Note: the PDK is modified. The flow below ran on IHP SG13G2 with a modified .lib file, in which the cells' delays, pin capacitances and power were randomly rescaled. The results are therefore not those of the original IHP SG13G2. The other PDK files (.lef, .gds, wire RC) are unchanged.

`src/rtl/dmem_access_unit_if.sv`:
```
// ---------------------------------------------------------------------------
// dmem_access_unit_if
//   Bundles the pipeline-side request/response signals and the word-wide
//   data-memory bus used by dmem_access_unit.
//
//   Pipeline side : req_read, req_write, acc_mode, addr, wdata  -> unit
//                   rdata, stall, misalign, bus_err             <- unit
//   Memory side   : mem_req, mem_we, mem_addr, mem_be, mem_wdata <- unit
//                   mem_rdata, mem_ack                           -> unit
//
//   Modports:
//     slave  - the access unit itself
//     master - whoever drives the pipeline request and models the memory
// ---------------------------------------------------------------------------
interface dmem_access_unit_if;
  logic        req_read;
  logic        req_write;
  logic [2:0]  acc_mode;
  logic [31:0] addr;
  logic [31:0] wdata;
  logic [31:0] rdata;
  logic        stall;
  logic        misalign;
  logic        bus_err;
  logic        mem_req;
  logic        mem_we;
  logic [29:0] mem_addr;
  logic [3:0]  mem_be;
  logic [31:0] mem_wdata;
  logic [31:0] mem_rdata;
  logic        mem_ack;

  modport slave (
    input  req_read, req_write, acc_mode, addr, wdata, mem_rdata, mem_ack,
    output rdata, stall, misalign, bus_err,
           mem_req, mem_we, mem_addr, mem_be, mem_wdata
  );

  modport master (
    output req_read, req_write, acc_mode, addr, wdata, mem_rdata, mem_ack,
    input  rdata, stall, misalign, bus_err,
           mem_req, mem_we, mem_addr, mem_be, mem_wdata
  );
endinterface

```
`src/rtl/dmem_access_unit.sv`:
```
// ---------------------------------------------------------------------------
// dmem_access_unit
//   MEM-stage data-memory responder. Takes the EX/MEM load/store request,
//   runs one req/ack transaction on the word-wide memory bus, formats load
//   data (byte/halfword select, sign/zero extension) and holds the pipeline
//   with a combinational stall until the access is finished.
//
//   Ports:
//     clk    - system clock
//     reset  - synchronous, active-high reset
//     bus    - dmem_access_unit_if.slave (request, result, status, memory bus)
//
//   Parameter:
//     TIMEOUT_CYCLES - REQ cycles without mem_ack before the access is aborted
//
//   Build option:
//     DMEM_TIMEOUT_EN - when defined, a REQ that sees no ack for
//                       TIMEOUT_CYCLES cycles is aborted and bus_err pulses;
//                       when undefined, REQ waits indefinitely and bus_err
//                       is tied low.
// ---------------------------------------------------------------------------
module dmem_access_unit #(
  parameter int TIMEOUT_CYCLES = 16
) (
  input  logic               clk,
  input  logic               reset,
  dmem_access_unit_if.slave  bus
);

  typedef enum logic [1:0] {
    IDLE,
    REQ,
    DONE
  } state_e;

  state_e      state_q, state_d;
  logic        memReq_q, memReq_d;
  logic        memWe_q, memWe_d;
  logic [29:0] memAddr_q, memAddr_d;
  logic [3:0]  memBe_q, memBe_d;
  logic [31:0] memWdata_q, memWdata_d;
  logic [2:0]  accMode_q, accMode_d;
  logic [1:0]  offset_q, offset_d;
  logic [31:0] rdata_q, rdata_d;
  logic        misalign_q, misalign_d;
  logic        busErr_q, busErr_d;
  logic        stall;
  logic        reqValid;
  logic        reqLegal;

`ifdef DMEM_TIMEOUT_EN
  logic [31:0] waitCnt_q, waitCnt_d;
`endif

  // Word needs a 4-byte aligned address, half a 2-byte aligned one, bytes
  // are always aligned; modes 5-7 are never legal.
  function automatic logic isLegal(input logic [2:0] mode, input logic [1:0] off);
    case (mode)
      3'd0:       isLegal = (off == 2'b00);
      3'd1, 3'd2: isLegal = ~off[0];
      3'd3, 3'd4: isLegal = 1'b1;
      default:    isLegal = 1'b0;
    endcase
  endfunction

  // Little-endian lane enables: bit0 is the byte at offset 0.
  function automatic logic [3:0] byteEnables(input logic [2:0] mode, input logic [1:0] off);
    case (mode)
      3'd0:       byteEnables = 4'b1111;
      3'd1, 3'd2: byteEnables = off[1] ? 4'b1100 : 4'b0011;
      default:    byteEnables = 4'b0001 << off;
    endcase
  endfunction

  // Narrow stores are replicated into every lane so the enabled lane always
  // carries the right bytes regardless of offset.
  function automatic logic [31:0] storeLanes(input logic [2:0] mode, input logic [31:0] data);
    case (mode)
      3'd0:       storeLanes = data;
      3'd1, 3'd2: storeLanes = {2{data[15:0]}};
      default:    storeLanes = {4{data[7:0]}};
    endcase
  endfunction

  function automatic logic [31:0] formatLoad(input logic [2:0] mode, input logic [1:0] off,
                                             input logic [31:0] raw);
    logic [15:0] half;
    logic [7:0]  byteSel;
    half = off[1] ? raw[31:16] : raw[15:0];
    case (off)
      2'd0:    byteSel = raw[7:0];
      2'd1:    byteSel = raw[15:8];
      2'd2:    byteSel = raw[23:16];
      default: byteSel = raw[31:24];
    endcase
    case (mode)
      3'd1:    formatLoad = {{16{half[15]}}, half};
      3'd2:    formatLoad = {16'h0000, half};
      3'd3:    formatLoad = {{24{byteSel[7]}}, byteSel};
      3'd4:    formatLoad = {24'h000000, byteSel};
      default: formatLoad = raw;
    endcase
  endfunction

  assign reqValid = bus.req_read | bus.req_write;
  assign reqLegal = isLegal(bus.acc_mode, bus.addr[1:0]);

  // Next-state and output logic. Every registered value holds by default;
  // stall is raised when a legal request is accepted and throughout REQ,
  // released in DONE so the pipeline advances on that edge, and forced low
  // during reset.
  always_comb begin
    state_d    = state_q;
    memReq_d   = memReq_q;
    memWe_d    = memWe_q;
    memAddr_d  = memAddr_q;
    memBe_d    = memBe_q;
    memWdata_d = memWdata_q;
    accMode_d  = accMode_q;
    offset_d   = offset_q;
    rdata_d    = rdata_q;
    misalign_d = 1'b0;
    busErr_d   = 1'b0;
    stall      = 1'b0;
`ifdef DMEM_TIMEOUT_EN
    waitCnt_d  = waitCnt_q;
`endif

    case (state_q)
      IDLE: begin
        if (reqValid) begin
          if (reqLegal) begin
            stall      = 1'b1;
            memReq_d   = 1'b1;
            memWe_d    = bus.req_write;
            memAddr_d  = bus.addr[31:2];
            memBe_d    = byteEnables(bus.acc_mode, bus.addr[1:0]);
            memWdata_d = storeLanes(bus.acc_mode, bus.wdata);
            accMode_d  = bus.acc_mode;
            offset_d   = bus.addr[1:0];
            state_d    = REQ;
`ifdef DMEM_TIMEOUT_EN
            waitCnt_d  = 32'd0;
`endif
          end else begin
            misalign_d = 1'b1;
          end
        end
      end

      REQ: begin
        stall = 1'b1;
        if (bus.mem_ack) begin
          memReq_d = 1'b0;
          state_d  = DONE;
          if (!memWe_q) begin
            rdata_d = formatLoad(accMode_q, offset_q, bus.mem_rdata);
          end
`ifdef DMEM_TIMEOUT_EN
        end else if (waitCnt_q == 32'(TIMEOUT_CYCLES - 1)) begin
          memReq_d = 1'b0;
          busErr_d = 1'b1;
          state_d  = DONE;
        end else begin
          waitCnt_d = waitCnt_q + 32'd1;
`endif
        end
      end

      DONE: begin
        state_d = IDLE;
      end

      default: begin
        state_d  = IDLE;
        memReq_d = 1'b0;
      end
    endcase

    if (reset) begin
      stall = 1'b0;
    end
  end

  // State and output registers; reset clears everything, which also drops
  // an in-flight mem_req and discards any ack that arrives afterwards.
  always_ff @(posedge clk) begin
    if (reset) begin
      state_q    <= IDLE;
      memReq_q   <= 1'b0;
      memWe_q    <= 1'b0;
      memAddr_q  <= 30'd0;
      memBe_q    <= 4'd0;
      memWdata_q <= 32'd0;
      accMode_q  <= 3'd0;
      offset_q   <= 2'd0;
      rdata_q    <= 32'd0;
      misalign_q <= 1'b0;
      busErr_q   <= 1'b0;
`ifdef DMEM_TIMEOUT_EN
      waitCnt_q  <= 32'd0;
`endif
    end else begin
      state_q    <= state_d;
      memReq_q   <= memReq_d;
      memWe_q    <= memWe_d;
      memAddr_q  <= memAddr_d;
      memBe_q    <= memBe_d;
      memWdata_q <= memWdata_d;
      accMode_q  <= accMode_d;
      offset_q   <= offset_d;
      rdata_q    <= rdata_d;
      misalign_q <= misalign_d;
      busErr_q   <= busErr_d;
`ifdef DMEM_TIMEOUT_EN
      waitCnt_q  <= waitCnt_d;
`endif
    end
  end

`ifdef DMEM_TIMEOUT_EN
  assign bus.bus_err = busErr_q;
`else
  // The timeout parameter and the error register only matter when the
  // timeout is built in; keep them referenced so the default build is clean.
  logic unusedTimeout;
  assign unusedTimeout = (|TIMEOUT_CYCLES) ^ busErr_q;
  assign bus.bus_err   = 1'b0;
`endif

  assign bus.rdata     = rdata_q;
  assign bus.stall     = stall;
  assign bus.misalign  = misalign_q;
  assign bus.mem_req   = memReq_q;
  assign bus.mem_we    = memWe_q;
  assign bus.mem_addr  = memAddr_q;
  assign bus.mem_be    = memBe_q;
  assign bus.mem_wdata = memWdata_q;

endmodule

```
`src/flat_wrapper.sv`:
```
// flat-port wrapper written by rule: the top's interface ports become plain ports
module dmem_access_unit_flat 
#(
  parameter int TIMEOUT_CYCLES = 16
)
  (clk, reset, bus_req_read, bus_req_write, bus_acc_mode, bus_addr, bus_wdata, bus_mem_rdata, bus_mem_ack, bus_rdata, bus_stall, bus_misalign, bus_bus_err, bus_mem_req, bus_mem_we, bus_mem_addr, bus_mem_be, bus_mem_wdata);
  dmem_access_unit_if bus_i ();
  input  logic clk;
  input  logic reset;
  input wire logic [$bits(bus_i.req_read)-1:0] bus_req_read;
  input wire logic [$bits(bus_i.req_write)-1:0] bus_req_write;
  input wire logic [$bits(bus_i.acc_mode)-1:0] bus_acc_mode;
  input wire logic [$bits(bus_i.addr)-1:0] bus_addr;
  input wire logic [$bits(bus_i.wdata)-1:0] bus_wdata;
  input wire logic [$bits(bus_i.mem_rdata)-1:0] bus_mem_rdata;
  input wire logic [$bits(bus_i.mem_ack)-1:0] bus_mem_ack;
  output wire logic [$bits(bus_i.rdata)-1:0] bus_rdata;
  output wire logic [$bits(bus_i.stall)-1:0] bus_stall;
  output wire logic [$bits(bus_i.misalign)-1:0] bus_misalign;
  output wire logic [$bits(bus_i.bus_err)-1:0] bus_bus_err;
  output wire logic [$bits(bus_i.mem_req)-1:0] bus_mem_req;
  output wire logic [$bits(bus_i.mem_we)-1:0] bus_mem_we;
  output wire logic [$bits(bus_i.mem_addr)-1:0] bus_mem_addr;
  output wire logic [$bits(bus_i.mem_be)-1:0] bus_mem_be;
  output wire logic [$bits(bus_i.mem_wdata)-1:0] bus_mem_wdata;
  assign bus_i.req_read = bus_req_read;
  assign bus_i.req_write = bus_req_write;
  assign bus_i.acc_mode = bus_acc_mode;
  assign bus_i.addr = bus_addr;
  assign bus_i.wdata = bus_wdata;
  assign bus_i.mem_rdata = bus_mem_rdata;
  assign bus_i.mem_ack = bus_mem_ack;
  assign bus_rdata = bus_i.rdata;
  assign bus_stall = bus_i.stall;
  assign bus_misalign = bus_i.misalign;
  assign bus_bus_err = bus_i.bus_err;
  assign bus_mem_req = bus_i.mem_req;
  assign bus_mem_we = bus_i.mem_we;
  assign bus_mem_addr = bus_i.mem_addr;
  assign bus_mem_be = bus_i.mem_be;
  assign bus_mem_wdata = bus_i.mem_wdata;
  dmem_access_unit #(.TIMEOUT_CYCLES(TIMEOUT_CYCLES)) u_core (.clk(clk), .reset(reset), .bus(bus_i));
endmodule
```
`config.mk`:
```
export PLATFORM = ihp-sg13g2
export DESIGN_NAME = dmem_access_unit_flat
export DESIGN_NICKNAME = d
export VERILOG_FILES = /design/src/rtl/dmem_access_unit_if.sv /design/src/rtl/dmem_access_unit.sv /design/src/flat_wrapper.sv
export SDC_FILE = /design/constraint.sdc
export NUM_CORES = 1
export LEC_CHECK = 0
export BUFFER_PORTS_ARGS = -buffer_cell sg13g2_buf_2
export CAP_MARGIN = 10
export CORE_MARGIN = 22
export CORE_UTILIZATION = 54
export CTS_CLUSTER_DIAMETER = 40
export DETAILED_ROUTE_END_ITERATION = 7
export LIB_FILES = /design/modified/sg13g2_stdcell_typ_1p20V_25C.lib
export PLACE_DENSITY_LB_ADDON = 0.3
export SLEW_MARGIN = 5
export SYNTH_ARGS = -nofsm -noshare
export SYNTH_HDL_FRONTEND = slang
export SYNTH_SLANG_ARGS = --single-unit
```
`constraint.sdc`:
```
create_clock -name clk -period 3.8 [get_ports clk]
set_input_delay 0.38 -clock clk [delete_from_list [all_inputs] [get_ports clk]]
set_output_delay 0.38 -clock clk [all_outputs]
set_load 0.05 [all_outputs]
```
`ihp-sg13g2_excerpts/config.mk`:
```
# From ihp-sg13g2/config.mk (excerpt)
# The design's config.mk overrides what is set with ?=.
export DONT_USE_CELLS += \
sg13g2_lgcp_1 \
sg13g2_sighold \
sg13g2_slgcp_1 \
sg13g2_dfrbp_2
export MIN_ROUTING_LAYER    ?= Metal2
export MAX_ROUTING_LAYER    ?= Metal5
```
`ihp-sg13g2_excerpts/tech.lef`:
```
# From ihp-sg13g2/lef/sg13g2_tech.lef (excerpt)
LAYER Metal1
  TYPE ROUTING ;
  DIRECTION HORIZONTAL ;
  PITCH 0.42 ;
  WIDTH 0.16 ;
END Metal1
LAYER Metal2
  TYPE ROUTING ;
  DIRECTION VERTICAL ;
  PITCH 0.48 ;
  WIDTH 0.20 ;
END Metal2
LAYER Metal3
  TYPE ROUTING ;
  DIRECTION HORIZONTAL ;
  PITCH 0.42 ;
  WIDTH 0.20 ;
END Metal3
LAYER Metal4
  TYPE ROUTING ;
  DIRECTION VERTICAL ;
  PITCH 0.48 ;
  WIDTH 0.20 ;
END Metal4
LAYER Metal5
  TYPE ROUTING ;
  DIRECTION HORIZONTAL ;
  PITCH 0.42 ;
  WIDTH 0.20 ;
END Metal5
# From ihp-sg13g2/lef/sg13g2_stdcell.lef (excerpt)
SITE CoreSite
  CLASS CORE ;
  SIZE 0.48 BY 3.78 ;
END CoreSite
```
`ihp-sg13g2_excerpts/setRC.tcl`:
```
# From ihp-sg13g2/setRC.tcl (excerpt)
# Resistance in kohm and capacitance in pF, per um of wire. Final timing uses extracted values instead.
set_layer_rc -layer Metal2 -resistance 2.53519E-03 -capacitance 1.69121E-04
set_layer_rc -layer Metal3 -resistance 1.54329E-03 -capacitance 1.82832E-04
set_layer_rc -layer Metal4 -resistance 6.31424E-04 -capacitance 1.66454E-04
set_layer_rc -layer Metal5 -resistance 6.84051E-04 -capacitance 8.57431E-05
set_wire_rc -signal -resistance 2.07259E-03 -capacitance 1.73072E-04
set_wire_rc -clock -resistance 2.48603E-03 -capacitance 1.44812E-04
```
`ihp-sg13g2_excerpts/modified/cells.lib`:
```
/* modified .lib (not the original values) */
/* Excerpt of the modified library that the flow read. Cells: for some kinds of gate, the type with
   the most instances after synthesis of the first run. Some cells of the worst setup path after
   synthesis of the first run are included. Delay tables are given for some arcs of that path, cut
   to the rows and columns near its slews and loads. The other tables are samples, cut to their
   first index points. Other cells, attributes and tables are omitted. */
/* /design/modified/sg13g2_stdcell_typ_1p20V_25C.lib (modified) */
library (sg13g2_stdcell_typ_1p20V_25C) {
  delay_model : table_lookup;
  capacitive_load_unit (1,pf);
  leakage_power_unit : "1pW";
  time_unit : "1ns";
  voltage_unit : "1V";
  nom_voltage : 1.2;
  power_lut_template (POWER_7x7ds1) {
    variable_1 : input_transition_time;
    variable_2 : total_output_net_capacitance;
  }
  lu_table_template (TIMING_DELAY_7x7ds1) {
    variable_1 : input_net_transition;
    variable_2 : total_output_net_capacitance;
  }
  power_lut_template (passive_POWER_7x1ds1) {
    variable_1 : input_transition_time;
  }
  cell (sg13g2_a21oi_1) {
    area : 9.072;
    cell_leakage_power : 72.1205;
    pin (Y) {
      direction : "output";
      function : "!((A1*A2)+B1)";
      max_capacitance : 0.3;
      timing () {
        related_pin : "A1";
        timing_sense : negative_unate;
        timing_type : combinational;
        cell_rise (TIMING_DELAY_7x7ds1) {
          index_1 ("0.0186, 0.0966");
          index_2 ("0.039, 0.0648");
          values ( \
            "0.268736, 0.417645", \
            "0.301619, 0.450773" \
          );
        }
      }
    }
    pin (A1) {
      direction : "input";
      capacitance : 0.00268239;
      rise_capacitance : 0.00265747;
      fall_capacitance : 0.00270731;
    }
    pin (A2) {
      direction : "input";
      capacitance : 0.00271405;
      rise_capacitance : 0.00275528;
      fall_capacitance : 0.00267281;
    }
    pin (B1) {
      direction : "input";
      capacitance : 0.00256168;
      rise_capacitance : 0.00262443;
      fall_capacitance : 0.00249893;
    }
  }
  cell (sg13g2_and2_1) {
    area : 9.072;
    cell_leakage_power : 96.327;
    pin (X) {
      direction : "output";
      function : "(A*B)";
      max_capacitance : 0.3;
      timing () {
        related_pin : "A";
        timing_sense : positive_unate;
        timing_type : combinational;
        cell_rise (TIMING_DELAY_7x7ds1) {
          index_1 ("0.0186, 0.0966");
          index_2 ("0.001, 0.0234, 0.039");
          values ( \
            "0.107402, 0.218833, 0.289632", \
            "0.159549, 0.272557, 0.343233" \
          );
        }
      }
    }
    pin (A) {
      direction : "input";
      capacitance : 0.00221203;
      rise_capacitance : 0.0022136;
      fall_capacitance : 0.00221044;
    }
    pin (B) {
      direction : "input";
      capacitance : 0.00220642;
      rise_capacitance : 0.00225286;
      fall_capacitance : 0.00215998;
    }
  }
  cell (sg13g2_buf_1) {
    area : 7.2576;
    cell_leakage_power : 66.1902;
    pin (X) {
      direction : "output";
      function : "A";
      max_capacitance : 0.3;
      timing () {
        related_pin : "A";
        timing_sense : positive_unate;
        timing_type : combinational;
        cell_fall (TIMING_DELAY_7x7ds1) {
          index_1 ("0.0186, 0.0966, 0.174");
          index_2 ("0.001, 0.0234");
          values ( \
            "0.0584951, 0.119759", \
            "0.0948842, 0.157771", \
            "0.117017, 0.181445" \
          );
        }
      }
    }
    pin (A) {
      direction : "input";
      capacitance : 0.00269343;
      rise_capacitance : 0.00272835;
      fall_capacitance : 0.00265852;
    }
  }
  cell (sg13g2_dfrbpq_1) {
    area : 48.9888;
    cell_leakage_power : 296.099;
    pin (Q) {
      direction : "output";
      function : "IQ";
      max_capacitance : 0.3;
      timing () {
        related_pin : "CLK";
        timing_sense : non_unate;
        timing_type : rising_edge;
        cell_rise (TIMING_DELAY_7x7ds1) {
          index_1 ("0.0186, 0.0966, 0.174");
          index_2 ("0.001, 0.0234, 0.039");
          values ( \
            "0.165691, 0.234849, 0.280764", \
            "0.205516, 0.275284, 0.321322", \
            "0.232725, 0.302365, 0.348391" \
          );
        }
      }
    }
    pin (CLK) {
      direction : "input";
      capacitance : 0.00335131;
      rise_capacitance : 0.00359291;
      fall_capacitance : 0.00306944;
      internal_power () {
        rise_power (passive_POWER_7x1ds1) {
          index_1 ("0.0186, 0.0966, 0.174");
          values ( \
            "0.0177853, 0.0171634, 0.0172059" \
          );
        }
      }
    }
    pin (D) {
      direction : "input";
      capacitance : 0.00171774;
      rise_capacitance : 0.00170553;
      fall_capacitance : 0.00172996;
    }
    pin (RESET_B) {
      direction : "input";
      capacitance : 0.00615486;
      rise_capacitance : 0.00616687;
      fall_capacitance : 0.00614484;
    }
    ff (IQ,IQN) {
      clear : "RESET_B'";
      clocked_on : "CLK";
      next_state : "D";
    }
  }
  cell (sg13g2_inv_1) {
    area : 5.4432;
    cell_leakage_power : 31.5016;
    pin (Y) {
      direction : "output";
      function : "!(A)";
      max_capacitance : 0.3;
      timing () {
        related_pin : "A";
        timing_sense : negative_unate;
        timing_type : combinational;
        cell_rise (TIMING_DELAY_7x7ds1) {
          index_1 ("0.0186, 0.0966, 0.174");
          index_2 ("0.001, 0.0234");
          values ( \
            "0.0304358, 0.125647", \
            "0.0589534, 0.188521", \
            "0.0731998, 0.238324" \
          );
        }
      }
    }
    pin (A) {
      direction : "input";
      capacitance : 0.0026954;
      rise_capacitance : 0.00274405;
      fall_capacitance : 0.00264677;
    }
  }
  cell (sg13g2_mux2_1) {
    area : 18.144;
    cell_leakage_power : 169.974;
    pin (X) {
      direction : "output";
      function : "(!S*A0)+(S*A1)";
      max_capacitance : 0.3;
      timing () {
        related_pin : "A1";
        timing_sense : positive_unate;
        timing_type : combinational;
        cell_rise (TIMING_DELAY_7x7ds1) {
          index_1 ("0.0186, 0.0966");
          index_2 ("0.001, 0.0234");
          values ( \
            "0.141296, 0.281118", \
            "0.204141, 0.347087" \
          );
        }
      }
      internal_power () {
        related_pin : "S";
        rise_power (POWER_7x7ds1) {
          index_1 ("0.0186, 0.0966, 0.174");
          index_2 ("0.001, 0.0234, 0.039");
          values ( \
            "0.00998445, 0.0104031, 0.0104334", \
            "0.00988397, 0.0102814, 0.0103456", \
            "0.00984965, 0.0101692, 0.010237" \
          );
        }
      }
    }
    pin (A0) {
      direction : "input";
      capacitance : 0.00228005;
      rise_capacitance : 0.00231487;
      fall_capacitance : 0.00224523;
    }
    pin (A1) {
      direction : "input";
      capacitance : 0.00236538;
      rise_capacitance : 0.00240006;
      fall_capacitance : 0.0023307;
    }
    pin (S) {
      direction : "input";
      capacitance : 0.00414125;
      rise_capacitance : 0.0041792;
      fall_capacitance : 0.0041033;
    }
  }
  cell (sg13g2_nand2_1) {
    area : 7.2576;
    cell_leakage_power : 39.8103;
    pin (Y) {
      direction : "output";
      function : "!(A*B)";
      max_capacitance : 0.3;
      internal_power () {
        related_pin : "B";
        rise_power (POWER_7x7ds1) {
          index_1 ("0.0186, 0.0966, 0.174");
          index_2 ("0.001, 0.0234, 0.039");
          values ( \
            "0.00249359, 0.0026822, 0.00265065", \
            "0.00229858, 0.00250818, 0.00251482", \
            "0.0024473, 0.00242935, 0.00247679" \
          );
        }
      }
    }
    pin (A) {
      direction : "input";
      capacitance : 0.0024819;
      rise_capacitance : 0.00251777;
      fall_capacitance : 0.00244603;
    }
    pin (B) {
      direction : "input";
      capacitance : 0.00256118;
      rise_capacitance : 0.00266259;
      fall_capacitance : 0.00245977;
    }
  }
  cell (sg13g2_nand4_1) {
    area : 10.8864;
    pin (Y) {
      direction : "output";
      function : "!(A*B*C*D)";
      max_capacitance : 0.3;
      timing () {
        related_pin : "B";
        timing_sense : negative_unate;
        timing_type : combinational;
        cell_fall (TIMING_DELAY_7x7ds1) {
          index_1 ("0.0186, 0.0966");
          index_2 ("0.001, 0.0234");
          values ( \
            "0.0804822, 0.281594", \
            "0.109728, 0.317784" \
          );
        }
      }
    }
    pin (A) {
      direction : "input";
      capacitance : 0.00246909;
      rise_capacitance : 0.00249612;
      fall_capacitance : 0.00244204;
    }
    pin (B) {
      direction : "input";
      capacitance : 0.00258889;
      rise_capacitance : 0.002672;
      fall_capacitance : 0.00250577;
    }
    pin (C) {
      direction : "input";
      capacitance : 0.002605;
      rise_capacitance : 0.00269904;
      fall_capacitance : 0.00251096;
    }
    pin (D) {
      direction : "input";
      capacitance : 0.00257943;
      rise_capacitance : 0.00268429;
      fall_capacitance : 0.00247458;
    }
  }
  cell (sg13g2_nor2_1) {
    area : 7.2576;
    cell_leakage_power : 38.1448;
    pin (Y) {
      direction : "output";
      function : "!(A+B)";
      max_capacitance : 0.3;
      timing () {
        related_pin : "B";
        timing_sense : negative_unate;
        timing_type : combinational;
        cell_rise (TIMING_DELAY_7x7ds1) {
          index_1 ("0.0186, 0.0966");
          index_2 ("0.001, 0.0234");
          values ( \
            "0.0450135, 0.213213", \
            "0.0740642, 0.258049" \
          );
        }
      }
    }
    pin (A) {
      direction : "input";
      capacitance : 0.00297987;
      rise_capacitance : 0.00295194;
      fall_capacitance : 0.0030078;
    }
    pin (B) {
      direction : "input";
      capacitance : 0.00286068;
      rise_capacitance : 0.00293291;
      fall_capacitance : 0.00278843;
    }
  }
  cell (sg13g2_o21ai_1) {
    area : 9.072;
    cell_leakage_power : 102.578;
    pin (Y) {
      direction : "output";
      function : "!((A1+A2)*B1)";
      max_capacitance : 0.3;
      timing () {
        related_pin : "A1";
        timing_sense : negative_unate;
        timing_type : combinational;
        cell_rise (TIMING_DELAY_7x7ds1) {
          index_1 ("0.0186, 0.0966");
          index_2 ("0.001, 0.0234");
          values ( \
            "0.124325, 0.415946", \
            "0.177348, 0.47622" \
          );
        }
      }
    }
    pin (A1) {
      direction : "input";
      capacitance : 0.00384357;
      rise_capacitance : 0.00394917;
      fall_capacitance : 0.00373797;
    }
    pin (A2) {
      direction : "input";
      capacitance : 0.00380828;
      rise_capacitance : 0.0040214;
      fall_capacitance : 0.00359517;
    }
    pin (B1) {
      direction : "input";
      capacitance : 0.00365898;
      rise_capacitance : 0.00376157;
      fall_capacitance : 0.00355639;
    }
  }
  cell (sg13g2_or2_1) {
    area : 9.072;
    cell_leakage_power : 80.4265;
    pin (X) {
      direction : "output";
      function : "(A+B)";
      max_capacitance : 0.3;
      timing () {
        related_pin : "A";
        timing_sense : positive_unate;
        timing_type : combinational;
        cell_rise (TIMING_DELAY_7x7ds1) {
          index_1 ("0.0186, 0.0966, 0.174");
          index_2 ("0.001, 0.0234, 0.039");
          values ( \
            "0.0879321, 0.190852, 0.258607", \
            "0.145907, 0.249644, 0.317482", \
            "0.183295, 0.288388, 0.356162" \
          );
        }
      }
    }
    pin (A) {
      direction : "input";
      capacitance : 0.00293781;
      rise_capacitance : 0.00292657;
      fall_capacitance : 0.00294905;
    }
    pin (B) {
      direction : "input";
      capacitance : 0.00273357;
      rise_capacitance : 0.00279526;
      fall_capacitance : 0.00267187;
    }
  }
  cell (sg13g2_tiehi) {
    area : 7.2576;
    cell_leakage_power : 25.5491;
    pin (L_HI) {
      direction : "output";
      function : "1";
    }
  }
  cell (sg13g2_xnor2_1) {
    area : 14.5152;
    cell_leakage_power : 101.279;
    pin (Y) {
      direction : "output";
      function : "!(A^B)";
      max_capacitance : 0.3;
      timing () {
        related_pin : "A";
        timing_sense : non_unate;
        timing_type : combinational;
        cell_rise (TIMING_DELAY_7x7ds1) {
          index_1 ("0.0186, 0.0966");
          index_2 ("0.001, 0.0234");
          values ( \
            "0.0854019, 0.292672", \
            "0.128642, 0.343175" \
          );
        }
      }
    }
    pin (A) {
      direction : "input";
      capacitance : 0.00489096;
      rise_capacitance : 0.00491983;
      fall_capacitance : 0.00486208;
    }
    pin (B) {
      direction : "input";
      capacitance : 0.00442683;
      rise_capacitance : 0.00444536;
      fall_capacitance : 0.0044083;
    }
  }
}
```
(results with the modified .lib)
Use of the excerpt's cells after synthesis of the first run
{"cell": "nand2_1", "n": 118, "area_um2": 856.4}
{"cell": "dfrbpq_1", "n": 108, "area_um2": 5290.8}
{"cell": "a21oi_1", "n": 60, "area_um2": 544.3}
{"cell": "nor2_1", "n": 51, "area_um2": 370.1}
{"cell": "inv_1", "n": 37, "area_um2": 201.4}
{"cell": "mux2_1", "n": 36, "area_um2": 653.2}
{"cell": "buf_1", "n": 29, "area_um2": 210.5}
{"cell": "or2_1", "n": 11, "area_um2": 99.8}
{"cell": "o21ai_1", "n": 5, "area_um2": 45.4}
{"cell": "xnor2_1", "n": 2, "area_um2": 29.0}
{"cell": "and2_1", "n": 2, "area_um2": 18.1}
{"cell": "nand4_1", "n": 1, "area_um2": 10.9}
{"cell": "tiehi", "n": 1, "area_um2": 7.3}
{"cell": "types not in the excerpt (19)", "n": 140, "area_um2": 1808.6}
{"cell": "all cells", "n": 601, "area_um2": 10145.7}

Cell delays on the worst setup path before layout of the first run
OpenSTA, ideal clock, no wires.
{"block": "synth_launch", "kind": "input to output", "input_arrival_ns": 0.3800}
{"cell": "buf_8", "arc": "A -> X", "edges": "fall -> fall", "in_slew_ns": 0.0000, "fanout": 7, "load_pF": 0.0197, "cell_delay_ns": 0.0674, "out_arrival_ns": 0.4474}
{"cell": "nor2_1", "arc": "B -> Y", "edges": "fall -> rise", "in_slew_ns": 0.0248, "fanout": 1, "load_pF": 0.0024, "cell_delay_ns": 0.0579, "out_arrival_ns": 0.5053}
{"cell": "mux2_1", "arc": "A1 -> X", "edges": "rise -> rise", "in_slew_ns": 0.0506, "fanout": 3, "load_pF": 0.0071, "cell_delay_ns": 0.2057, "out_arrival_ns": 0.7110}
{"cell": "nand4_1", "arc": "B -> Y", "edges": "rise -> fall", "in_slew_ns": 0.0919, "fanout": 1, "load_pF": 0.0027, "cell_delay_ns": 0.1233, "out_arrival_ns": 0.8344}
{"cell": "buf_1", "arc": "A -> X", "edges": "fall -> fall", "in_slew_ns": 0.1075, "fanout": 3, "load_pF": 0.0084, "cell_delay_ns": 0.1188, "out_arrival_ns": 0.9532}
{"cell": "buf_2", "arc": "A -> X", "edges": "fall -> fall", "in_slew_ns": 0.0425, "fanout": 10, "load_pF": 0.0309, "cell_delay_ns": 0.1250, "out_arrival_ns": 1.0782}
{"cell": "buf_2", "arc": "A -> X", "edges": "fall -> fall", "in_slew_ns": 0.0660, "fanout": 10, "load_pF": 0.0253, "cell_delay_ns": 0.1290, "out_arrival_ns": 1.2072}
{"cell": "a21oi_1", "arc": "A1 -> Y", "edges": "fall -> rise", "in_slew_ns": 0.0577, "fanout": 1, "load_pF": 0.0500, "cell_delay_ns": 0.3488, "out_arrival_ns": 1.5559}
{"block": "synth_path_end", "arrival_ns": 1.5559, "t_required_ns": 3.4200, "path_slack_ns": 1.8641}

(results with the modified .lib)
==> results of run 1 <==
cell type report:
class | count | area share (%)
Clock buffer | 21 | 3.280
Inverter | 37 | 1.543
Multi-Input combinational cell | 401 | 31.02
Sequential cell | 108 | 40.52
Tie cell | 109 | 6.059
Timing Repair Buffer | 265 | 17.58
registers in the layout, summed over array words and instances, names as in the netlist:
name                  count
u_core.bus.mem_wdata     32
u_core.bus.rdata         32
u_core.bus.mem_addr      30
u_core.bus.mem_be         4
u_core.accMode_q          3
u_core.offset_q           2
u_core.state_q            2
u_core.bus.mem_req        1
u_core.bus.mem_we         1
u_core.bus.misalign       1
critical path, stage by stage:
cell and delay [ps]:
buf_2 70, buf_1 140, nor2_1 110, mux2_1 250
nand4_1 400, a21oi_1 140, buf_2 200
logic make-up (layout without fill, tap and decap cells):
| family | Yosys count | count (layout) |
|---|---|---|
| and+or+nand+nor | 237 | 237 |
| AOI/OAI and AO/OA | 124 | 124 |
| DFF | 108 | 108 |
| buffers and inverters | 90 | 323 |
| muxes | 38 | 38 |
| other | 2 | 109 |
| xor gates and xnor gates | 2 | 2 |
worst max-delay path by stage:
| stage | slack, ps | to |
|---|---|---|
| 2_1_floorplan | 1860 | bus_stall |
| 3_5_place_dp | 1450 | u_core.bus.mem_addr[17]$_SDFFE_PP0P_ |
| 3_3_place_gp | 1560 | u_core.bus.mem_addr[20]$_SDFFE_PP0P_ |
| 4_1_cts | 1710 | bus_stall |
| 5_1_grt | 1550 | u_core.bus.rdata[14]$_SDFFE_PP0P_ |
| 6_report | 1730 | bus_stall |
power by group:
part,switching [W],internal [W]
Sequential,0.0000332,0.00264
Clock,0.000304,0.000342
Combinational,0.000317,0.000178
Total,0.000654,0.00316
layout by cell type (no fill, tap or decap):
| cell | Yosys | final |
|---|---|---|
| buf_2 | 10 | 209 |
| nand2_1 | 118 | 118 |
| dfrbpq_1 | 108 | 108 |
| tiehi | 1 | 108 |
| a21oi_1 | 60 | 60 |
| buf_1 | 29 | 60 |
| nor2_1 | 51 | 51 |
| a221oi_1 | 47 | 47 |
| inv_1 | 37 | 37 |
| mux2_1 | 36 | 36 |
| nor3_1 | 33 | 33 |
| buf_8 | 6 | 16 |
| or2_1 | 11 | 11 |
| a22oi_1 | 10 | 10 |
| nand3_1 | 6 | 6 |
| o21ai_1 | 5 | 5 |
| nor2b_1 | 4 | 4 |
| nand2b_1 | 3 | 3 |
| nor3_2 | 3 | 3 |
| mux4_1 | 2 | 2 |
| nor2_2 | 2 | 2 |
| xnor2_1 | 2 | 2 |
| and2_1 | 2 | 2 |
| nand4_1 | 1 | 1 |
| and4_1 | 1 | 1 |
| a21o_1 | 1 | 1 |
| or3_1 | 1 | 1 |
| nor2b_2 | 1 | 1 |
| a21oi_2 | 1 | 1 |
| tielo | 1 | 1 |
| buf_4 | 7 | 1 |
per-layer routing:
layer	wire length (um)	up-vias	global-route usage, %
Metal1	-	2726	-
Metal2	13140	2407	25.37
Metal3	11030	129	15.77
Metal4	690	2	0.3006
Metal5	2	-	0
metrics by stage:
stage | instances | hold slack (ps) | power, W
floorplan | 708 | 339.5 | 0.003047
CTS | 941 | 130.4 | 0.003826
finish | 941 | 143.3 | 0.003813
detailed placement | 920 | 311.0 | 0.003198
global placement | 920 | 304.3 | 0.003186
global route | 941 | 100.4 | 0.003912
==> results.ini, run 1 <==
[sta]
rsz0062_at_grt=no
tns_ps=0
fin_crit_sh_pct=54.53
fin_ws_ps=1728
setup_viol=0
max-slew-margin-rel_pct=72.78
finalCriticalPeriod_ps=2072
max_freq_mhz=482.6
drv_slew=0
clock_skew_ps=8.771
worst_pin_slew_ps=682.5
fanout_violations=1
hold_violations=0

[pwr]
p_leak_nw=205.7
p_per_area_nw_per_um2=292.0
vdd_drop_max_mv=2.611

[clock_network]
post-cts-setup-buffers=0
ctsLongestPathBuffers=2
cts_buffers=17
htreeDepth=4
clk_pin_slew_worst_paths_ps=40
clk_latency_ps=420
cts_tree=done
cts_hold_buf=0
ctsResizeCount=0
cts.sinks=108
cts_root_buf=buf_4

[cells_and_area]
nNetsFinal=1043
ff_latch_area_um2=5291
area_delta_synth_final_pct=28.68
fill_cells=922
layout-drive-gt1-share_pct=24.76
diodes=0
utilization_pct=70.14
multi_input_area_um2=4050
fin_area_um2=13060

[yosys]
synthXorXnorAreaFrac_pct=0.2861
synth_top_area_share_pct=52.15
synth_comb_area_leader=simple AND/OR/NAND/NOR gates
synth_compound_area_share_pct=13.87
ys_ff_latch=108
syn-cell-area_um2=10150
synth.area.top_cells=dfrbpq_1 (52%), nand2_1 (8.4%), a221oi_1 (6.7%), mux2_1 (6.4%), a21oi_1 (5.4%)
yosysSeqAreaShare_pct=52.15
yosysWarnings=1
syn_area_per_cell_um2=16.88
synth-main-ff-cell=dfrbpq_1
synth.distinct_cells=32
synthMuxAreaShare_pct=7.189
yosys.area.top_type=dfrbpq_1
postSynthCellCount=601
synth-simple-area-share_pct=18.56
synth_common_cells=nand2_1 (118), dfrbpq_1 (108), a21oi_1 (60)
synthMostInstantiatedCell=nand2_1

[global_route]
grt_usage_pct=10.08
grt_pass1_vias=5504
grt_overflow=0
grt_pass1_wl_um=37990
grt_max_degree=17
antenna_found_initial=0

[detailed_routing]
finalWirelength_um=24860
dr.pass1.iters=4
drt-vias-per-instance=5.594
drtIter0Drc=373
ant_nets=0
route.detailed.drc=0
drt-wirelength-per-cell_um=26.42
vias=5264

[setup_path]
reg2reg_to=u_core.bus.rdata[14]$_SDFFE_PP0P_
rr_worst_depth=8
r2r_slack_ps=1760
r2r-start=u_core.accMode_q[1]$_SDFFE_PP0P_
worstPathRequired_ps=3420
crit_fanout=8
path_class=in -> out
crit_start=bus_acc_mode[1]
startpoint_type=input pin
crit_arrival_ps=1690
end_kind=primary output

[hold_path]
hold_path_end=u_core.bus.mem_addr[10]$_SDFFE_PP0P_
hp-class=in -> reg
worstHoldStart=bus_addr[12]
hold_depth=3

[run_status]
outcome=finished with violations
violations=max-fanout violations

[floorplanning]
die_y_um=181.1
ios=207
dieArea_um2=32790
tap_cells=0
die_w_um=181.1
core_um2=18620
initial_core_util_pct=54.50
rows=36

[place]
port_buffers=205
place_ws_ps=1448
dp_hpwl_um=20680
place_congestion=0.5928
placed_cell_area_um2=12630

[flow_run]
maxCapViolations=0

(Power assumes the default switching activity.)
==> inputs of run 2 (changes only) <==
- ABC_AREA: not set -> 1
- CORE_UTILIZATION: 54 -> 52
- clock period: 3.8 -> 2 ns (I/O delays scaled with it)
(results with the modified .lib)
==> run 2 against run 1 <==
Compared with the run above: the flow still finishes with violations (max-fanout violations); synthesized area rose by 3.0%; register-to-register slack got worse by 1300 ps; first-iteration DRC count shrank 28%; die area rose by 5.3%; count of clock-buffer cells in the layout did not move; synthesized cell count up 11%; worst hold slack got worse by 110 ps; critical path depth is the same; non-clock buffer count increased by 9; worst setup slack worse by 1300 ps; largest cell class unchanged; largest power group unchanged; highest routed layer unchanged.
==> results.ini, run 2 <==
[yosys]
synth.area.top_cells=dfrbpq_1 (51%), a21oi_1 (12%), nand2_1 (11%), nand2b_1 (4.7%), buf_8 (4.5%)
synth-main-ff-cell=dfrbpq_1
syn_area_per_cell_um2=15.62
yosys.area.top_type=dfrbpq_1
yosysWarnings=1
ys_ff_latch=108
synth.distinct_cells=28
synthMostInstantiatedCell=nand2_1
synth_top_area_share_pct=50.62
syn-cell-area_um2=10450
postSynthCellCount=669
synth_common_cells=nand2_1 (158), a21oi_1 (140), dfrbpq_1 (108)
yosysSeqAreaShare_pct=50.62

[detailed_routing]
dr_wl_metal3_um=10910
dr.pass1.iters=5
wirelength_metal2_um=12710
ant_nets=0
drt-wirelength-per-cell_um=23.86
vias=5287
wl_metal4_um=752
route.detailed.drc=0
finalWirelength_um=24430
top_layer=Metal5
drtIter0Drc=267
drt-vias-per-instance=5.163

[flow_run]
maxCapViolations=0

[pwr]
p_comb_share_pct=11.0
intPower_w=0.006546
sequentialPowerShare_pct=64.2
p_leak_nw=228.4
clkPwrFrac_pct=24.8
p_per_area_nw_per_um2=575.4
switching_share_pct=16.61
switching_power_w=0.001304
vdd_drop_max_mv=29.66

[cells_and_area]
final_cell_mix=buf_2 (213), nand2_1 (158), a21oi_1 (140)
ff_latch_area_um2=5291
area_delta_synth_final_pct=30.53
multi_input_area_um2=4218
diodes=0
fill_cells=1010
layout-drive-gt1-share_pct=25.10
final_common_cell=buf_2
nNetsFinal=1126
utilization_pct=68.90

[setup_path]
crit_arrival_ps=1370
rr_worst_depth=6
worstPathRequired_ps=1800
startpoint_type=flip-flop
reg2reg_to=u_core.bus.rdata[3]$_SDFFE_PP0P_
crit_fanout=5
path_class=reg -> out
end_kind=primary output
r2r-start=u_core.offset_q[1]$_SDFFE_PP0P_
r2r_slack_ps=440

[place]
place_congestion=0.5771
port_buffers=205
dp_hpwl_um=20400

[clock_network]
cts_tree=done
ctsLongestPathBuffers=2
htreeDepth=4
ctsResizeCount=0
cts_root_buf=buf_8
clk_pin_slew_worst_paths_ps=40
clk_latency_ps=360
cts_hold_buf=0
cts_buffers=17
cts.sinks=108

[global_route]
grt_usage_pct=9.431
grt_max_degree=17
grt_pass1_vias=5567
grt_overflow=0
grt_pass1_wl_um=36580
antenna_found_initial=0

[run_status]
outcome=finished with violations
violations=max-fanout violations

[floorplanning]
ios=207
die_w_um=185.8
initial_core_util_pct=52.78
dieArea_um2=34510
core_um2=19800
die_y_um=185.8
rows=37
tap_cells=0

[sta]
fanout_violations=1
max-slew-margin-rel_pct=85.21
finalCriticalPeriod_ps=1567
hold_violations=0
drv_slew=0
max_freq_mhz=638.0
clock_skew_ps=6.041
setup_viol=0
tns_ps=0
worst_pin_slew_ps=370.8
fin_crit_sh_pct=78.37
rsz0062_at_grt=no

[hold_path]
worstHoldStart=bus_addr[29]
hold_depth=3
hp-class=in -> reg
hold_path_end=u_core.bus.mem_addr[27]$_SDFFE_PP0P_

## run 2: per-layer routing
metal	track usage, %	vias up
Metal2	23.38	2253
Metal3	15.18	130
Metal4	0.1330	5
Metal1	-	2899
Metal5	0	-
## run 2: final cells by class
class / instances / share of cell area (%)
sequential: 108 / 38.78
multi-input combinational: 482 / 30.92
timing repair buffer: 274 / 17.35
tie: 109 / 5.798
clock buffer: 21 / 5.758
inverter: 30 / 1.396
## run 2: timing repair
| item | in CTS | in global routing |
|---|---|---|
| setup buffers | 0 | 2 |
| setup endpoints to repair | 0 | 1 |
| endpoints found under the hold margin | 0 | 0 |
## run 2: kinds of logic after synthesis
group	Yosys count	synth area share [%]
DFF	108	50.62
other	2	0.1389
xor gates and xnor gates	1	0.1389
AOI/OAI and AO/OA	205	19.01
and+or+nand+nor	274	20.86
muxes	2	0.3472
buffers and inverters	77	8.888
## run 2: power by group through the flow
| stage | clock network [W] | logic [W] | registers, W |
|---|---|---|---|
| CTS | 0.00198 | 0.000866 | 0.00504 |
| global placement | 0 | 0.000853 | 0.00509 |
| detailed placement | 0 | 0.000864 | 0.00509 |
| global route | 0.00205 | 0.000941 | 0.00505 |
| finish | 0.00194 | 0.000867 | 0.00504 |
| floorplan | 0 | 0.000451 | 0.00529 |
## run 2: worst max path at each step
stage                                   start                                    to  slack (ps)
2_1_floorplan                 bus_acc_mode[1]                             bus_stall         580
4_1_cts        u_core.state_q[1]$_SDFFE_PP0P_                             bus_stall         110
3_5_place_dp                  bus_acc_mode[0]  u_core.bus.mem_addr[16]$_SDFFE_PP0P_         300
5_1_grt        u_core.state_q[0]$_SDFFE_PP0P_                             bus_stall         260
6_report       u_core.state_q[0]$_SDFFE_PP0P_                             bus_stall         430
3_3_place_gp                  bus_acc_mode[0]  u_core.bus.mem_addr[21]$_SDFFE_PP0P_         360
## run 2: worst max-delay path: stages, from the launching register on
cell      delay [ps]
dfrbpq_1         190
inv_1             60
nand2_1           80
a21oi_1          100
nand3_1          150
buf_1            150
a21oi_1           80
buf_2            190
## run 2: metrics by stage
stage | power [W] | instance area, um^2 | worst slack, ps | hold slack (ps) | std cells
floorplan | 0.005740 | 11230 | 578.8 | 307.8 | 776
global placement | 0.005943 | 12840 | 362.8 | 313.2 | 1001
detailed placement | 0.005956 | 12840 | 296.3 | 316.1 | 1001
CTS | 0.007888 | 13630 | 114.5 | 6.465 | 1022
global route | 0.008036 | 13640 | 262.7 | 10.53 | 1024
finish | 0.007851 | 13640 | 432.6 | 30.37 | 1024
==> inputs of run 3 (changes only) <==
- clock period: 2 -> 1.5 ns (I/O delays scaled with it)
(results with the modified .lib)
==> run 3 against run 2 <==
Compared with the run above: the flow still finishes with violations (max-fanout violations); sequential share of layout area decreased by 2.4 points; design area is 6.7% higher; worst hold slack got worse by 17 ps; worst setup slack worse by 390 ps; clock power increased by 35%; global-route usage increased by 0.64 points; via count increased by 5.6%; non-clock buffer count increased by 55; count of clock-buffer cells in the layout stayed put.
==> results.ini, run 3 (same netlist as run 2, synthesis figures left out) <==
[floorplanning]
core_um2=19800
ios=207
initial_core_util_pct=52.78
die_w_um=185.8
dieArea_um2=34510
die_y_um=185.8
rows=37
tap_cells=0

[clock_network]
clk_pin_slew_worst_paths_ps=40
cts_root_buf=buf_8
cts.sinks=108
ctsLongestPathBuffers=2
htreeDepth=4
cts_tree=done
cts_buffers=17
clk_latency_ps=360

[sta]
clock_skew_ps=4.818
fanout_violations=1
setup_viol=0
finalCriticalPeriod_ps=1461
max_freq_mhz=684.4
holdWs_ps=12.99
max-slew-margin-rel_pct=88.77
rsz0062_at_grt=yes
worst_pin_slew_ps=281.6
fin_crit_sh_pct=97.42
hold_violations=0
tns_ps=0
drv_slew=0

[setup_path]
crit_path_max_incr_delay_ps=400
end_kind=primary output
crit_fanout=3
startpoint_type=input pin
path_class=in -> out
worstPathRequired_ps=1350
crit_arrival_ps=1310
slowest_stage=dlygate4sd3_1
cp_cell_sequence=dlygate4sd3_1 > buf_2 > inv_2 > a21oi_2 > nand3_1 > buf_2 > buf_8 > a21oi_2 > buf_8

[cells_and_area]
diodes=0
nNetsFinal=1181
final_cell_mix=buf_2 (223), nand2_1 (157), a21oi_1 (138)
final_cells=1079
final_common_cell=buf_2
utilization_pct=73.50
area_delta_synth_final_pct=39.25
layout-drive-gt1-share_pct=25.86
fin_area_um2=14560

[detailed_routing]
drt-vias-per-instance=5.175
finalWirelength_um=26360
ant_nets=0
vias=5584
drt-wirelength-per-cell_um=24.43
dr.pass1.iters=5
drtIter0Drc=332
route.detailed.drc=0

[pwr]
p_per_area_nw_per_um2=729.9
vdd_drop_max_mv=8.788
p_leak_nw=215.6

[global_route]
grt_max_degree=17
grt_overflow=0
grt_usage_pct=10.08
grt_pass1_vias=5761
antenna_found_initial=0
grt_pass1_wl_um=39190

[place]
place_congestion=0.5860
port_buffers=205
dp.cells=1009
placed_cell_area_um2=12950
dp_hpwl_um=20800

[hold_path]
hp-class=in -> reg

[run_status]
outcome=finished with violations
violations=max-fanout violations

[flow_run]
maxCapViolations=0

-- run 3: layout make-up --
cell class | count | area, um^2
Clock buffer | 21 | 785.6
Fill cell | 952 | 5249
Inverter | 30 | 197.8
Multi-Input combinational cell | 482 | 4233
Sequential cell | 108 | 5293
Tie cell | 109 | 791.1
Timing Repair Buffer | 329 | 3255
-- run 3: worst max-delay path: cells and delay by family --
family	cells	cell delay [ps]
AND/OR/NAND/NOR	1	110
buffers and inverters	6	900
AO/OA/AOI/OAI	2	140
-- run 3: final timing paths --
path                                                             from                                     to  slack (ps)  cells after the start
worst max register to register         u_core.state_q[1]$_SDFFE_PP0P_   u_core.bus.mem_wdata[1]$_SDFFE_PP0P_          90                     11
worst min register to register  u_core.bus.mem_wdata[29]$_SDFFE_PP0P_  u_core.bus.mem_wdata[29]$_SDFFE_PP0P_         330                      2
worst min-delay path                                            reset  u_core.bus.mem_wdata[22]$_SDFFE_PP0P_          10                      2
worst max-delay path                                    bus_req_write                              bus_stall          40                      9
-- run 3: power breakdown --
group | internal [W] | total (W) | switching [W]
Sequential | 0.00665 | 0.00672 | 0.0000701
Clock | 0.00166 | 0.00262 | 0.000954
Combinational | 0.000509 | 0.00129 | 0.000777
-- run 3: per-layer routing --
metal / wire length, um / vias up / share of wire [%] / GRT usage, %
Metal5: 0 / - / 0 / 0
Metal4: 629 / 0 / 2.4 / 0
Metal3: 11350 / 131 / 43 / 15.66
Metal1: - / 3016 / - / -
Metal2: 14380 / 2437 / 55 / 25.85
-- run 3: timing repair --
item,CTS,global route
setup buffers,3,3
pin swaps,1,0
hold buffers,39,4
resized for setup,4,18
setup endpoints to repair,1,53
hold endpoints to repair,39,4
-- run 3: through the flow --
step                worst slack [ps]  total power, W
floorplan                      178.8        0.007654
global placement               118.5        0.007943
detailed placement             54.85        0.007964
CTS                            9.668         0.01063
global route                  -64.07         0.01087
finish                         38.77         0.01062
